$ cat src/rtl/mul_div_unit_if.sv
`default_nettype none
// ============================================================================
//  Module   : mul_div_unit_if
//  Purpose  : Request/result bundle between the pipeline and mul_div_unit.
//  Revision : 1.0 - initial release
// ============================================================================
interface mul_div_unit_if #(
    parameter int WIDTH = 32
);
    logic             start;
    logic [1:0]       op;
    logic [WIDTH-1:0] opA;
    logic [WIDTH-1:0] opB;
    logic             mthi;
    logic             mtlo;
    logic             busy;
    logic             done;
    logic             dbz;
    logic [WIDTH-1:0] hi;
    logic [WIDTH-1:0] lo;

    modport master (
        output start, op, opA, opB, mthi, mtlo,
        input  busy, done, dbz, hi, lo
    );

    modport slave (
        input  start, op, opA, opB, mthi, mtlo,
        output busy, done, dbz, hi, lo
    );
endinterface
`default_nettype wire

$ cat src/rtl/mul_div_unit.sv
`default_nettype none
// ============================================================================
//  Module   : mul_div_unit
//  Purpose  : Iterative 32-cycle MULT/MULTU/DIV/DIVU unit with HI/LO registers.
//  Revision : 1.0 - initial release
// ============================================================================
module mul_div_unit #(
    parameter int WIDTH = 32
) (
    input  wire logic        clk,
    input  wire logic        rst_n,
    mul_div_unit_if.slave    bus
);
    localparam logic [4:0] c_last_iter = 5'd31;

    typedef enum logic [0:0] {
        IDLE = 1'b0,
        RUN  = 1'b1
    } state_t;

    state_t             r_state;
    state_t             w_state_next;
    logic [4:0]         r_cnt;
    logic               r_is_div;
    logic               r_neg_q;
    logic               r_neg_r;
    logic               r_dbz_pend;
    logic [WIDTH-1:0]   r_opa;
    logic [WIDTH-1:0]   r_mag_b;
    logic [2*WIDTH-1:0] r_work;
    logic [WIDTH-1:0]   r_hi;
    logic [WIDTH-1:0]   r_lo;
    logic               r_done;
    logic               r_dbz;

    logic               w_load;
    logic               w_last;
    logic               w_a_neg;
    logic               w_b_neg;
    logic [WIDTH-1:0]   w_mag_a;
    logic [WIDTH-1:0]   w_mag_b;
    logic [WIDTH:0]     w_sum;
    logic [WIDTH:0]     w_sh;
    logic               w_ge;
    logic [WIDTH-1:0]   w_diff;
    logic [2*WIDTH-1:0] w_work_next;
    logic [2*WIDTH-1:0] w_prod;
    logic [WIDTH-1:0]   w_quo;
    logic [WIDTH-1:0]   w_rem;

    assign w_load  = (r_state == IDLE) && bus.start;
    assign w_last  = (r_state == RUN) && (r_cnt == c_last_iter);
    assign w_a_neg = bus.op[0] & bus.opA[WIDTH-1];
    assign w_b_neg = bus.op[0] & bus.opB[WIDTH-1];
    assign w_mag_a = w_a_neg ? -bus.opA : bus.opA;
    assign w_mag_b = w_b_neg ? -bus.opB : bus.opB;

    // Multiply: add multiplicand into the upper half when the LSB is set, then shift right.
    assign w_sum  = {1'b0, r_work[2*WIDTH-1:WIDTH]} + (r_work[0] ? {1'b0, r_mag_b} : '0);
    // Divide: shift the {rem, quo} pair left and keep the trial subtraction if it fits.
    assign w_sh   = {r_work[2*WIDTH-1:WIDTH], r_work[WIDTH-1]};
    assign w_ge   = (w_sh >= {1'b0, r_mag_b});
    assign w_diff = w_sh[WIDTH-1:0] - r_mag_b;

    assign w_work_next = r_is_div
        ? {(w_ge ? w_diff : w_sh[WIDTH-1:0]), r_work[WIDTH-2:0], w_ge}
        : {w_sum, r_work[WIDTH-1:1]};

    assign w_prod = r_neg_q ? -w_work_next : w_work_next;
    assign w_quo  = r_neg_q ? -w_work_next[WIDTH-1:0] : w_work_next[WIDTH-1:0];
    assign w_rem  = r_neg_r ? -w_work_next[2*WIDTH-1:WIDTH] : w_work_next[2*WIDTH-1:WIDTH];

    always_comb begin
        w_state_next = r_state;
        case (r_state)
            IDLE:    if (bus.start) w_state_next = RUN;
            RUN:     if (r_cnt == c_last_iter) w_state_next = IDLE;
            default: w_state_next = IDLE;
        endcase
    end

    always_ff @(posedge clk or negedge rst_n) begin
        if (!rst_n) r_state <= IDLE;
        else        r_state <= w_state_next;
    end

    always_ff @(posedge clk or negedge rst_n) begin
        if (!rst_n) begin
            r_cnt      <= '0;
            r_is_div   <= 1'b0;
            r_neg_q    <= 1'b0;
            r_neg_r    <= 1'b0;
            r_dbz_pend <= 1'b0;
            r_opa      <= '0;
            r_mag_b    <= '0;
            r_work     <= '0;
            r_hi       <= '0;
            r_lo       <= '0;
            r_done     <= 1'b0;
            r_dbz      <= 1'b0;
        end else begin
            r_done <= w_last;
            if (w_load) begin
                r_cnt      <= '0;
                r_is_div   <= bus.op[1];
                r_neg_q    <= w_a_neg ^ w_b_neg;
                r_neg_r    <= w_a_neg;
                r_dbz_pend <= bus.op[1] && (bus.opB == '0);
                r_opa      <= bus.opA;
                r_mag_b    <= w_mag_b;
                r_work     <= {{WIDTH{1'b0}}, w_mag_a};
            end else if (r_state == RUN) begin
                r_cnt  <= r_cnt + 5'd1;
                r_work <= w_work_next;
            end

            if (w_last) begin
                r_dbz <= r_dbz_pend;
                if (r_dbz_pend) begin
                    r_hi <= r_opa;
                    r_lo <= '1;
                end else if (r_is_div) begin
                    r_hi <= w_rem;
                    r_lo <= w_quo;
                end else begin
                    r_hi <= w_prod[2*WIDTH-1:WIDTH];
                    r_lo <= w_prod[WIDTH-1:0];
                end
            end else if ((r_state == IDLE) && !bus.start) begin
                if (bus.mthi) r_hi <= bus.opA;
                if (bus.mtlo) r_lo <= bus.opA;
            end
        end
    end

    assign bus.busy = (r_state == RUN);
    assign bus.done = r_done;
    assign bus.dbz  = r_dbz;
    assign bus.hi   = r_hi;
    assign bus.lo   = r_lo;
endmodule
`default_nettype wire

$ cat src/flat_wrapper.sv
// flat-port wrapper written by rule: the top's interface ports become plain ports
module mul_div_unit_flat 
#(
    parameter int WIDTH = 32
)
  (clk, rst_n, bus_start, bus_op, bus_opA, bus_opB, bus_mthi, bus_mtlo, bus_busy, bus_done, bus_dbz, bus_hi, bus_lo);
  mul_div_unit_if #(.WIDTH(WIDTH)) bus_i ();
  input  wire logic clk;
  input  wire logic rst_n;
  input wire logic [$bits(bus_i.start)-1:0] bus_start;
  input wire logic [$bits(bus_i.op)-1:0] bus_op;
  input wire logic [$bits(bus_i.opA)-1:0] bus_opA;
  input wire logic [$bits(bus_i.opB)-1:0] bus_opB;
  input wire logic [$bits(bus_i.mthi)-1:0] bus_mthi;
  input wire logic [$bits(bus_i.mtlo)-1:0] bus_mtlo;
  output wire logic [$bits(bus_i.busy)-1:0] bus_busy;
  output wire logic [$bits(bus_i.done)-1:0] bus_done;
  output wire logic [$bits(bus_i.dbz)-1:0] bus_dbz;
  output wire logic [$bits(bus_i.hi)-1:0] bus_hi;
  output wire logic [$bits(bus_i.lo)-1:0] bus_lo;
  assign bus_i.start = bus_start;
  assign bus_i.op = bus_op;
  assign bus_i.opA = bus_opA;
  assign bus_i.opB = bus_opB;
  assign bus_i.mthi = bus_mthi;
  assign bus_i.mtlo = bus_mtlo;
  assign bus_busy = bus_i.busy;
  assign bus_done = bus_i.done;
  assign bus_dbz = bus_i.dbz;
  assign bus_hi = bus_i.hi;
  assign bus_lo = bus_i.lo;
  mul_div_unit #(.WIDTH(WIDTH)) u_core (.clk(clk), .rst_n(rst_n), .bus(bus_i));
endmodule
$ cat config.mk
export PLATFORM = asap7
export DESIGN_NAME = mul_div_unit_flat
export DESIGN_NICKNAME = d
export VERILOG_FILES = /design/src/rtl/mul_div_unit_if.sv /design/src/rtl/mul_div_unit.sv /design/src/flat_wrapper.sv
export SDC_FILE = /design/constraint.sdc
export NUM_CORES = 1
export LEC_CHECK = 0
export ABC_CLOCK_PERIOD_IN_PS = 1569
export BUFFER_PORTS_ARGS = -buffer_cell BUFx2_ASAP7_75t_R
export CORE_MARGIN = 0.5
export CORE_UTILIZATION = 57
export CORNER = WC
export CTS_BUF_LIST = BUFx8_ASAP7_75t_R BUFx16f_ASAP7_75t_R
export DETAILED_ROUTE_END_ITERATION = 16
export PLACE_DENSITY = 0.8
export SETUP_SLACK_MARGIN = 2.0
export SLEW_MARGIN = 20
export SYNTH_ARGS = -nofsm -noshare
export SYNTH_HDL_FRONTEND = slang
export SYNTH_SLANG_ARGS = --single-unit
$ cat constraint.sdc
# times in ps, capacitances in fF
create_clock -name clk -period 1569 [get_ports clk]
set_input_delay 156.9 -clock clk [delete_from_list [all_inputs] [get_ports clk]]
set_output_delay 156.9 -clock clk [all_outputs]
set_load 1 [all_outputs]
=== Word level (Yosys, flattened, before mapping) ===
Index checks and enable logic that the tools add are counted.

* Register bits: 204
* Input port bits: 71
* Word-level logic and storage cells: 64

* Add/sub/neg operators: 8
* Magnitude comparators: 1
* Equality and inequality tests: 1
* Muxes and demuxes: 25
* Bitwise logic cells: 4
* Reductions and logical operators: 12

{| class="wikitable"
|+ Operator list
! operator !! number
|-
| $mux W32 || 16
|-
| $mux W64 || 4
|-
| $neg A32 Y32 || 4
|-
| $neg A64 Y64 || 1
|-
| $add A32 B33 Y33 || 1
|-
| $ge A33 B32 Y1 || 1
|-
| $logic_not A32 Y1 || 1
|-
| $sub A32 B32 Y32 || 1
|-
| $mux W5 || 2
|-
| $reduce_bool A2 Y1 || 4
|-
| $add A5 B1 Y5 const B || 1
|-
| $eq A5 B5 Y1 const B || 1
|-
| $logic_and A1 B1 Y1 || 4
|-
| $reduce_and A2 Y1 || 2
|-
| $and A1 B1 Y1 || 2
|-
| $mux W1 || 2
|-
| $pmux W1 S2 || 1
|-
| $logic_not A1 Y1 || 1
|-
| $not A1 Y1 || 1
|-
| $xor A1 B1 Y1 || 1
|}

=== Logic depth before layout (Yosys ltp) ===
Gate-level depths: netlist of the first run.

* Depth after elaboration: 8
* Mapped depth: 24

=== Worst setup path after synthesis of the first run ===
No wires, ideal clock.

* Kind: register to register
* Start: reg u_core.r_work[0]
* End: reg u_core.r_hi[21], in the netlist u_core.bus.hi[21]
* Arrival: 1231.2 ps
* Required time: 1535.7 ps
* Path slack: 304.5 ps
* Stages on the path, launching flop included: 25
* Cells stage by stage: DFFASRHQNx1 BUFx2 BUFx2 BUFx2 BUFx2 BUFx2 BUFx2 OR2x2 FAx1 INVx1 OR4x1 OA21x2 AO221x1 AND3x1 OA211x2 AO21x1 OR4x1 AND4x1 AO21x1 OA211x2 AO21x1 XOR2x2 AO21x1 OA211x2 BUFx2

* Cells in the longest elaborated chain, start to end: 8
* Elaborated cells between the ends (all ways): 10

{| class="wikitable"
|+ Ends and longest elaborated chain
! item !! RTL line !! text
|-
| start: declaration || mul_div_unit.sv:30 || <nowiki>logic [2*WIDTH-1:0] r_work;</nowiki>
|-
| start signal: assignment || mul_div_unit.sv:111 || <nowiki>r_work <= {{WIDTH{1'b0}}, w_mag_a};</nowiki>
|-
| start signal: assignment || mul_div_unit.sv:114 || <nowiki>r_work <= w_work_next;</nowiki>
|-
| $mux W32 || mul_div_unit.sv:59 || <nowiki>assign w_sum = {1'b0, r_work[2*WIDTH-1:WIDTH]} + (r_work[0] ? {1'b0, r_mag_b} : '0);</nowiki>
|-
| $add A32 B33 Y33 || mul_div_unit.sv:59 ||
|-
| $mux W64 (*) || mul_div_unit.sv:66 || <nowiki>? {(w_ge ? w_diff : w_sh[WIDTH-1:0]), r_work[WIDTH-2:0], w_ge}</nowiki>
|-
| $neg A64 Y64 or $neg A32 Y32 (tied branches) || mul_div_unit.sv:69, mul_div_unit.sv:71 ||
|-
| $mux W64 or $mux W32 (tied branches) || mul_div_unit.sv:69, mul_div_unit.sv:71 ||
|-
| $mux W32 (*) || mul_div_unit.sv:122 || <nowiki>end else if (r_is_div) begin</nowiki>
|-
| $mux W32 (*) || mul_div_unit.sv:119 || <nowiki>if (r_dbz_pend) begin</nowiki>
|-
| $mux W32 (*) || mul_div_unit.sv:117 || <nowiki>if (w_last) begin</nowiki>
|-
| end signal: assignment || mul_div_unit.sv:120 || <nowiki>r_hi <= r_opa;</nowiki>
|-
| end signal: assignment || mul_div_unit.sv:123 || <nowiki>r_hi <= w_rem;</nowiki>
|-
| end signal: assignment || mul_div_unit.sv:126 || <nowiki>r_hi <= w_prod[2*WIDTH-1:WIDTH];</nowiki>
|-
| end: declaration || mul_div_unit.sv:31 || <nowiki>logic [WIDTH-1:0] r_hi;</nowiki>
|}

Every way passes the cells marked *; elsewhere a longest branch is shown, timed or not.
A chain may end at the register's enable or synchronous reset.

=== Final worst setup path of the first run ===
* Start: reg u_core.r_work[0]
* End: reg u_core.r_hi[28], in the netlist u_core.bus.hi[28]

The elaborated chain is that of the path after synthesis.

==> results.md, run 1 <==
* DP Wirelength at slightly above 6000 um
* Row count at 86
* Period utilization at 0.766
* Worst setup EP type: register
* Clock skew at 11.7 ps
* Total grt overflow at 0
* Area Growth Syn to Fin at 5.78%
* Main combinational cell family by area after synthesis: compound AO/OA/AOI/OAI gates
* Fin. Hold Viols at 0
* Vias in the first global route at around 22000
* DIE AREA at about 600 um2
* Synth cell types at 41
* Final Util at 0.610
* Maxcap violations at 0
* Path type of the worst min-delay path: in -> async
* Cts-stage hold buffer count at 0
* Adder-cell share of the synthesized area at 0.0139
* Per-cell routed wire length at about 2.9 um
* Fin. max-slew vios at 0
* Synth Flop Type: DFFASRHQNx1
* Share of cells above drive strength 1 at 0.365
* CP arrival at between 1000 and 1500 ps
* Yosys top cell by area: DFFASRHQNx1
* Most frequent cells in the layout: AO21x1 (285), DFFASRHQNx1 (204), TIEHIx1 (204)
* Worst-case reg-to-reg path depth at 18
* Largest net degree at the start of global routing at between 80 and 90
* Post-route minimum period at 1201 ps
* Yosys reg bits at 204
* Synthesized cell area at ~310 um2
* Slew of the pin with the lowest slew margin at approximately 250 ps
* Final GP Congestion at 0.638
* # port buffers at 137
* Antenna cells at 0
* Post-Syn Instances at 2512
* DR vias at between 20000 and 30000
* CTS clock-pin slew for the worst setup and hold paths at ~25 ps
* Routed length on M4 at approximately 1300 um
* Setup Buffers After CTS at 0
* Drt via density at around 9.0
* Slew HR at 0.223
* Routed Antenna Nets at 0
* Routed M2 length at around 2600 um
* Critical path peak fanout at 61
* R2R setup slack at around 370 ps
* R2R Path Start: u_core.r_work[0]
* I/O pins at 138
* Clk root buf: BUFx8
* Most common cell after layout, fill and taps aside: AO21x1
* WL M3 at roughly 4100 um
* F_max at 0.832 GHz
* # nets final at 2769
* Post-route DRC at 0
* Reg-to-reg critical path endpoint: u_core.bus.hi[28]
* Clock sink count at slightly above 200
* Die height at approximately 24 um
* Core area at ~540 um2
* Post-synthesis sequential area ratio at 0.247
* Simple logic cell fraction of the synthesized area at 0.247
* Synthesis Warnings at 1
* Drt first pass iters at 4
* Htree depth at 1
* Setup crit start kind: register
* Worst skew pair latency at between 100 and 150 ps
* Total Neg Setup Slack at 0 ps
* XOR/XNOR Fraction of Synth Area at 0.111
* Synth async-reset ratio at 1.00
* Required time worst endpoint at 1673 ps
* Largest cells by area after synthesis: DFFASRHQNx1 (25%), AO21x1 (8.0%), XNOR2x2 (7.9%)
* Max clock buf depth at 3
* PostCTS Resize Cnt at 0
* RSZ-0062 raised after global routing: no
* CTS tree: done
* 1st-iter DRT viols at ~740
* Tot GR Track Use at 0.163
* DRT Wirelength at 8240 um
* Synth top area share at 0.247
* Critical path origin: u_core.r_work[0]
* Initial cell density of the core at 0.577
* Final setup fails at 0
* Syn avg cell area at 0.125 um2
* Status: completed
* First-pass GRT wire length at 12400 um
* TritonCTS buffer count at 15
* Post-synthesis compound-gate area fraction at 0.309
* Die Wd at 24.4 um
* Fillers at between 2000 and 3000
* WS Path Type: reg -> reg
-- cells by family (layout without fill, tap and decap cells) --
kind of cell,Yosys count,after routing
AO/OA/AOI/OAI,834,834
XOR/XNOR,216,216
adder cells (fa/ha/maj),32,32
buffers and inverters,379,368
flip-flops,204,204
other,1,204
AND/OR/NAND/NOR,846,846
-- cell usage after synthesis, types with 9 or more instances --
master	count
AO21x1	286
BUFx2	204
DFFASRHQNx1	204
AND2x2	187
INVx1	175
XNOR2x2	154
OA21x2	133
NOR2x1	132
AND3x1	117
NAND2x1	117
OR3x1	91
OR2x2	72
OAI21x1	67
OA211x2	64
XOR2x2	62
AND4x1	51
AOI21x1	48
OA22x2	39
OR4x1	39
AO221x1	36
OAI22x1	34
MAJx2	30
AO32x1	22
AO22x1	21
AOI211x1	17
AO31x2	15
AOI22x1	12
NAND3x1	11
OR5x1	11
AND5x1	10
AO211x2	9
OA222x2	9
-- final cells by class --
type                    instances  area (um2)  area share
inverters                     175        7.77      0.0235
flip-flops and latches        204        77.3       0.234
well taps                     172        5.02      0.0151
clock inverters                 9        1.28     0.00387
tie cells                     204        8.92      0.0269
repair buffers                168        13.1      0.0396
clock buffers                  16        4.55      0.0137
multi-input cells            1928         213       0.644
-- how the worst max path moves through the flow --
stage,to,slack (ps),depth (start not counted)
final,u_core.bus.hi[28],368,18
after global routing,u_core.bus.hi[30],341,16
after global placement,u_core.r_mag_b[30],388,16
after CTS,u_core.bus.hi[28],389,16
after floorplan,u_core.bus.hi[21],305,24
after detailed placement,u_core.r_dbz_pend,380,16
-- metal layers --
metal	up-vias	GRT usage	share of wire
M7	-	0	0
M6	0	0	0.00024
M5	2	0.0217	0.024
M4	223	0.0426	0.16
M3	2389	0.338	0.50
M2	14100	0.388	0.32
M1	9056	-	-
-- worst max-delay path, cell delays in order, from the launching register on --
cell	delay, ps
DFFASRHQNx1	126
BUFx4f	57
BUFx3	43
BUFx5	83
NOR3x1	67
OR4x1	82
OR3x1	65
OR2x2	44
OA22x2	41
OA211x2	62
XNOR2x2	49
AOI22x1	44
AOI221x1	47
OA211x2	82
AND4x1	36
OA21x2	42
OR4x1	59
OA211x2	58
AO221x1	44
-- registers in the layout (all words and copies together), names as in the netlist --
register and flops:
u_core.r_mag_b 32, u_core.bus.dbz 1, u_core.bus.busy 1, u_core.r_cnt 5, u_core.r_opa 32, u_core.r_work 64
u_core.bus.lo 32, u_core.bus.hi 32, u_core.r_dbz_pend 1, u_core.r_is_div 1, u_core.r_neg_r 1, u_core.bus.done 1
u_core.r_neg_q 1
-- through the flow --
| step | std cells | area, um2 | hold slack, ps | setup slack, ps |
|---|---|---|---|---|
| global placement | 2847 | 325 | 84.5 | 388 |
| CTS | 2872 | 331 | 46.6 | 389 |
| finish | 2876 | 331 | 43.1 | 368 |
| global route | 2876 | 331 | 42.0 | 341 |
| floorplan | 2715 | 322 | 79.6 | 305 |
| detailed placement | 2847 | 325 | 84.4 | 380 |
Power of run 1 is left out: the tool's default activity adds up to more than one toggle a clock period on the data nets, which glitch-free logic cannot reach.
==> inputs of run 2 (changes only) <==
--- a/config.mk
+++ b/config.mk
@@ -5,7 +5,7 @@
 export SDC_FILE = /design/constraint.sdc
 export NUM_CORES = 1
 export LEC_CHECK = 0
-export ABC_CLOCK_PERIOD_IN_PS = 1569
+export ABC_CLOCK_PERIOD_IN_PS = 1110
 export BUFFER_PORTS_ARGS = -buffer_cell BUFx2_ASAP7_75t_R
 export CORE_MARGIN = 0.5
 export CORE_UTILIZATION = 57
==> constraint.sdc (replaced) <==
# times in ps, capacitances in fF
create_clock -name clk -period 1110 [get_ports clk]
set_input_delay 111 -clock clk [delete_from_list [all_inputs] [get_ports clk]]
set_output_delay 111 -clock clk [all_outputs]
set_load 1 [all_outputs]
==> run 2 against run 1 <==
  * Routed wire length grew 2.9%
  * Flip-flop and latch count is the same
  * Global-route usage grew 0.59 points
  * Register-to-register slack lost 330 ps
  * First-iteration DRC count grew 12%
  * Worst setup slack lost 330 ps
  * Clock-buffer cell count shrank 1
  * Worst hold slack lost 21 ps
==> results.md, run 2 (same netlist as run 1, synthesis figures left out) <==
* Share of cells above drive strength 1 at 0.386
* Largest net degree at the start of global routing at just over 70
* Antenna cells at 0
* Status: completed
* TritonCTS buffer count at 15
* Initial cell density of the core at 0.577
* # port buffers at ~140
* Drt via density at between 8 and 9
* Row count at 86
* Die height at about 24 um
* DP Wirelength at between 6000 and 7000 um
* Drt first pass iters at 6
* 1st-iter DRT viols at approximately 830
* Total grt overflow at 0
* Most frequent cells in the layout: AO21x1 (285), BUFx2 (235), DFFASRHQNx1 (204), TIEHIx1 (204), AND2x2 (187)
* Core area at approximately 540 um2
* R2R setup slack at 40 ps
* CP arrival at 1181 ps
* Required time worst endpoint at approximately 1200 ps
* I/O pins at between 100 and 150
* PostCTS Resize Cnt at 0
* Final GP Congestion at around 0.63
* Max clock buf depth at 3
* Fin. Hold Viols at 0
* Worst skew pair latency at between 100 and 150 ps
* Total Neg Setup Slack at 0 ps
* Area Growth Syn to Fin at 8.00%
* Per-cell routed wire length at between 2 and 3 um
* Fillers at 2822
* Tot GR Track Use at 0.169
* Vias in the first global route at between 20000 and 25000
* Htree depth at 1
* DIE AREA at ~600 um2
* # nets final at around 2900
* Slew HR at 0.216
* Slew of the pin with the lowest slew margin at about 250 ps
* Largest reg by FF count: u_core.r_work
* Period utilization at 0.964
* Worst setup EP type: register
* Largest register FFs at 64
* Clk root buf: BUFx8
* Critical path's slowest cell: BUFx2
* WL M3 at 4250 um
* F_max at roughly 0.93 GHz
* Fin. max-slew vios at 0
* Clock skew at ~13 ps
* Critical path peak fanout at 40
* Slowest cell delay on critical path at roughly 110 ps
* Routed M2 length at 2680 um
* Post-route DRC at 0
* DRT Wirelength at 8480 um
* Routed length on M4 at 1350 um
* First-pass GRT wire length at 12800 um
* Maxcap violations at 0
* CTS tree: done
* Setup crit start kind: register
* Setup Buffers After CTS at 0
* WS Path Type: reg -> reg
* Post-route minimum period at ~1100 ps
* Routed Antenna Nets at 0
* Path type of the worst min-delay path: in -> async
* Most common cell after layout, fill and taps aside: AO21x1
* Clock sink count at about 200
* Final setup fails at 0
* CTS clock-pin slew for the worst setup and hold paths at around 25 ps
* DR vias at roughly 26000
* Critical-path cell list: BUFx2 -> BUFx5 -> BUFx2 -> NOR2x1 -> AND2x2 -> OAI21x1 -> AO21x1 -> AOI22x1 -> AO221x1 -> AO21x1 -> OA211x2 -> OR4x1 -> AND3x1 -> AND4x1 -> OA21x2 -> OR4x1 -> OA211x2 -> AO221x1
* RSZ-0062 raised after global routing: no
* Die Wd at roughly 24 um
==> run 2: worst max-delay path: cells and delay by family, from the launching register on <==
kind	cells	cell delay [ps]
DFF	1	94
buffers and inverters	3	236
AOI/OAI and AO/OA	9	402
and+or+nand+nor	6	294
==> run 2: worst paths after layout <==
check                                 start            endpoint  cells past startpoint
min                                   rst_n     u_core.bus.busy                      2
min reg2reg                u_core.bus.hi[4]    u_core.bus.hi[4]                      1
min in group clk                bus_opB[25]  u_core.r_mag_b[25]                      3
max in group asynchronous             rst_n   u_core.r_work[54]                      3
max                        u_core.r_work[0]   u_core.bus.hi[28]                     18
max reg2reg                u_core.r_work[0]   u_core.bus.hi[28]                     18
==> run 2: cell type report <==
type / count / area (um2) / share of cell area
clock buffers: 15 / 4.37 / 0.0129
clock inverters: 11 / 1.21 / 0.00358
inverters: 175 / 7.76 / 0.0229
multi-input cells: 1928 / 213 / 0.631
flip-flops and latches: 204 / 77.3 / 0.229
well taps: 172 / 5.02 / 0.0148
tie cells: 204 / 8.92 / 0.0264
repair buffers: 258 / 20.3 / 0.0600
==> run 2: repair_timing <==
action / CTS / global route
hold buffers: 0 / 1
endpoints found under the hold margin: 0 / 6
setup endpoints to repair: 0 / 0
==> run 2: per-layer routing <==
metal,vias up,global-route usage,share of wire
M3,2401,0.354,0.50
M7,-,0,0
M2,14200,0.398,0.32
M5,2,0.0215,0.024
M6,0,0,0
M1,9237,-,-
M4,222,0.0442,0.16
==> run 2: per-stage QoR <==
stage	utilization	std cells	setup WS [ps]	hold WS, ps	instance area [um2]
floorplan	-	2715	3.24	79.6	323
global placement	0.610	2934	51.0	85.2	331
detailed placement	0.610	2934	43.2	84.6	331
CTS	0.620	2960	58.6	2.64	337
global route	0.623	2967	21.0	22.6	338
finish	0.623	2967	39.9	22.5	338
Power of run 2 is left out for the same reason.
==> inputs of run 3 (changes only) <==
--- a/config.mk
+++ b/config.mk
@@ -12,6 +12,7 @@
 export CORNER = WC
 export CTS_BUF_LIST = BUFx8_ASAP7_75t_R BUFx16f_ASAP7_75t_R
 export DETAILED_ROUTE_END_ITERATION = 16
+export GPL_TIMING_DRIVEN = 0
 export PLACE_DENSITY = 0.8
 export SETUP_SLACK_MARGIN = 2.0
 export SLEW_MARGIN = 20
==> run 3 against run 2 <==
  * Clock skew decreased by 0.49 ps
  * Die area did not move
  * Final cell count is 3.9% higher
  * Register-to-register slack worse by 29 ps
  * Worst hold slack got worse by 7.4 ps
  * Flip-flop and latch count unchanged
  * Clock-buffer cell count rose by 3
  * Cell area increased by 2.9%
  * First-iteration DRC count is 17% lower
  * Maximum frequency fell by 2.6%
  * Sequential share of layout area fell by 0.64 points
  * Critical path depth up 2
==> results.md, run 3 (same netlist as run 1, synthesis figures left out) <==
* Vias in the first global route at around 24000
* Tot GR Track Use at 0.188
* Max IR drop VDD at between 2 and 3 mV
* Critical path peak fanout at 10
* Total grt overflow at 0
* CP arrival at roughly 1200 ps
* Register area at between 70 and 80 um2
* Clock skew at ~12 ps
* Critical-path cell list: INVx1 -> OA211x2 -> AOI211x1 -> AO221x1 -> BUFx2 -> NAND2x1 -> AO21x1 -> BUFx2 -> BUFx3 -> AO21x1 -> AOI221x1 -> BUFx3 -> BUFx2 -> AND5x1 -> OA211x2 -> AO32x1 -> AO21x1 -> XOR2x2 -> OA21x2 -> AO221x1
* Row count at 86
* DRT Wirelength at ~9600 um
* Worst-case reg-to-reg path depth at 20
* # port buffers at 137
* Setup WS post-layout at roughly 11 ps
* Fillers at 2842
* Post-route DRC at 0
* Path type of the worst min-delay path: in -> async
* DR vias at between 20000 and 30000
* Slew HR at 0.547
* Leak pwr at 3560 nW
* Maxcap violations at 0
* Clock share of power at 0.056
* Share of cells above drive strength 1 at 0.414
* Antenna cells at 0
* Area of the multi-input gates at ~210 um2
* Die Wd at roughly 24 um
* Initial cell density of the core at 0.577
* Max clock buf depth at 3
* Post-route minimum period at approximately 1100 ps
* Worst skew pair latency at 123 ps
* Per-cell routed wire length at 3.11 um
* First-pass GRT wire length at about 14000 um
* Area Growth Syn to Fin at 11.1%
* F_max at roughly 0.91 GHz
* Clk root buf: BUFx8
* Largest register FFs at between 60 and 70
* Non-filler cells in the finished layout at between 3000 and 4000
* Most frequent cells in the layout: BUFx2 (354), AO21x1 (286), DFFASRHQNx1 (204), TIEHIx1 (204), AND2x2 (187)
* Worst setup EP type: register
* Slew of the pin with the lowest slew margin at 145 ps
* Most common cell after layout, fill and taps aside: BUFx2
* DIE AREA at 597 um2
* P_sw at 1.16 mW
* DP Wirelength at ~7400 um
* WS Path Type: reg -> reg
* 1st-iter DRT viols at 696
* M4 Track Usage GR at 0.0598
* Final Util at 0.641
* P_int at about 1.4 mW
* # nets final at 2975
* Fin. max-slew vios at 0
* Period utilization at 0.990
* Slowest cell delay on critical path at about 120 ps
* Core area at 543 um2
* Seq pwr share at 0.141
* Largest net degree at the start of global routing at between 50 and 60
* Fin. Hold Viols at 0
* M3 usage at 0.387
* Drt first pass iters at 5
* GRT M2 Usage at 0.442
* Cell Pwr Density at roughly 7400 nW/um2
* Die height at between 20 and 25 um
* Final GP Congestion at 0.664
* I/O pins at roughly 140
* Htree depth at 1
* Setup crit start kind: register
* CTS clock-pin slew for the worst setup and hold paths at approximately 24 ps
* Required time worst endpoint at around 1200 ps
* CTS tree: done
* Final setup fails at 0
* Critical path's slowest cell: DFFASRHQNx1
* R2R Path Start: u_core.r_mag_b[1]
* Clock sink count at about 200
* Critical path origin: u_core.r_mag_b[1]
* Largest reg by FF count: u_core.r_work
* TritonCTS buffer count at 15
* Most Used Layer, Global Route: M2
* Pre-CTS setup slack at -141 ps
* Cells after DPL at approximately 3000
* Comb pwr share at 0.804
* Routed Antenna Nets at 0
* Sw Ratio at 0.451
* Drt via density at about 9
* Status: completed
## run 3: changes by cell type in the layout (fill, tap and decap cells not counted), sizes merged
cell,delta
CKINVDC,+1
INV,-5
BUF,+119
## run 3: through the flow
stage | setup TNS [ps] | hold WS [ps] | area, um2 | power [mW]
6_report | 0 | 15.1 | 348 | 2.57
4_1_cts | -3.98 | 13.5 | 347 | 2.51
2_1_floorplan | 0 | 79.6 | 323 | 2.03
3_5_place_dp | -2313 | 85.6 | 340 | 2.35
3_3_place_gp | -2102 | 84.6 | 338 | 2.32
5_1_grt | -0.549 | 11.5 | 348 | 2.63
## run 3: worst paths after layout
path | endpoint | slack [ps]
min in group clk | u_core.r_mag_b[25] | 40
min | u_core.r_mag_b[13] | 15
min reg2reg | u_core.bus.hi[4] | 86
max in group asynchronous | u_core.bus.hi[27] | 846
max reg2reg | u_core.bus.hi[24] | 11
max | u_core.bus.hi[24] | 11
## run 3: per-layer routing
layer  up-vias  wire length, um
M1        9468                -
M2       14900             2820
M3        3056             4650
M4         341             1820
M5          14              268
M6           0               13
M7           -                0
## run 3: cell type report
type                       instances  area share
tap                              172      0.0144
clock buffer                      18      0.0141
sequential                       204       0.222
clock inverter                     7     0.00293
inverter                         175      0.0222
timing repair buffer             174      0.0411
multi-input combinational       1928       0.613
buffer                           200      0.0440
tie                              204      0.0256
## run 3: power by group through the flow
stage | registers [mW] | clock network (mW) | logic [mW]
final | 0.362 | 0.143 | 2.07
after global routing | 0.366 | 0.149 | 2.11
after CTS | 0.361 | 0.143 | 2.01
after detailed placement | 0.365 | 0 | 1.98
after global placement | 0.365 | 0 | 1.96
after floorplan | 0.355 | 0 | 1.67
## run 3: repair_timing
item                                    in CTS  in global routing
pin swaps                                    8                  9
hold endpoints to repair                    19                  0
resized for setup                           14                 14
endpoints found under the setup margin      25                 23
setup buffers                               16                 15
hold buffers                                 1                  0
gates cloned                                 0                  1
## run 3: worst max-delay path: cells and delay by family (launching register included)
family	cells	cell delay (ps)
flops	1	118
buf+inv	6	286
compound gates	11	519
simple gates	2	73
xor+xnor	1	53
Note: power is estimated with default switching activity, not from simulation.
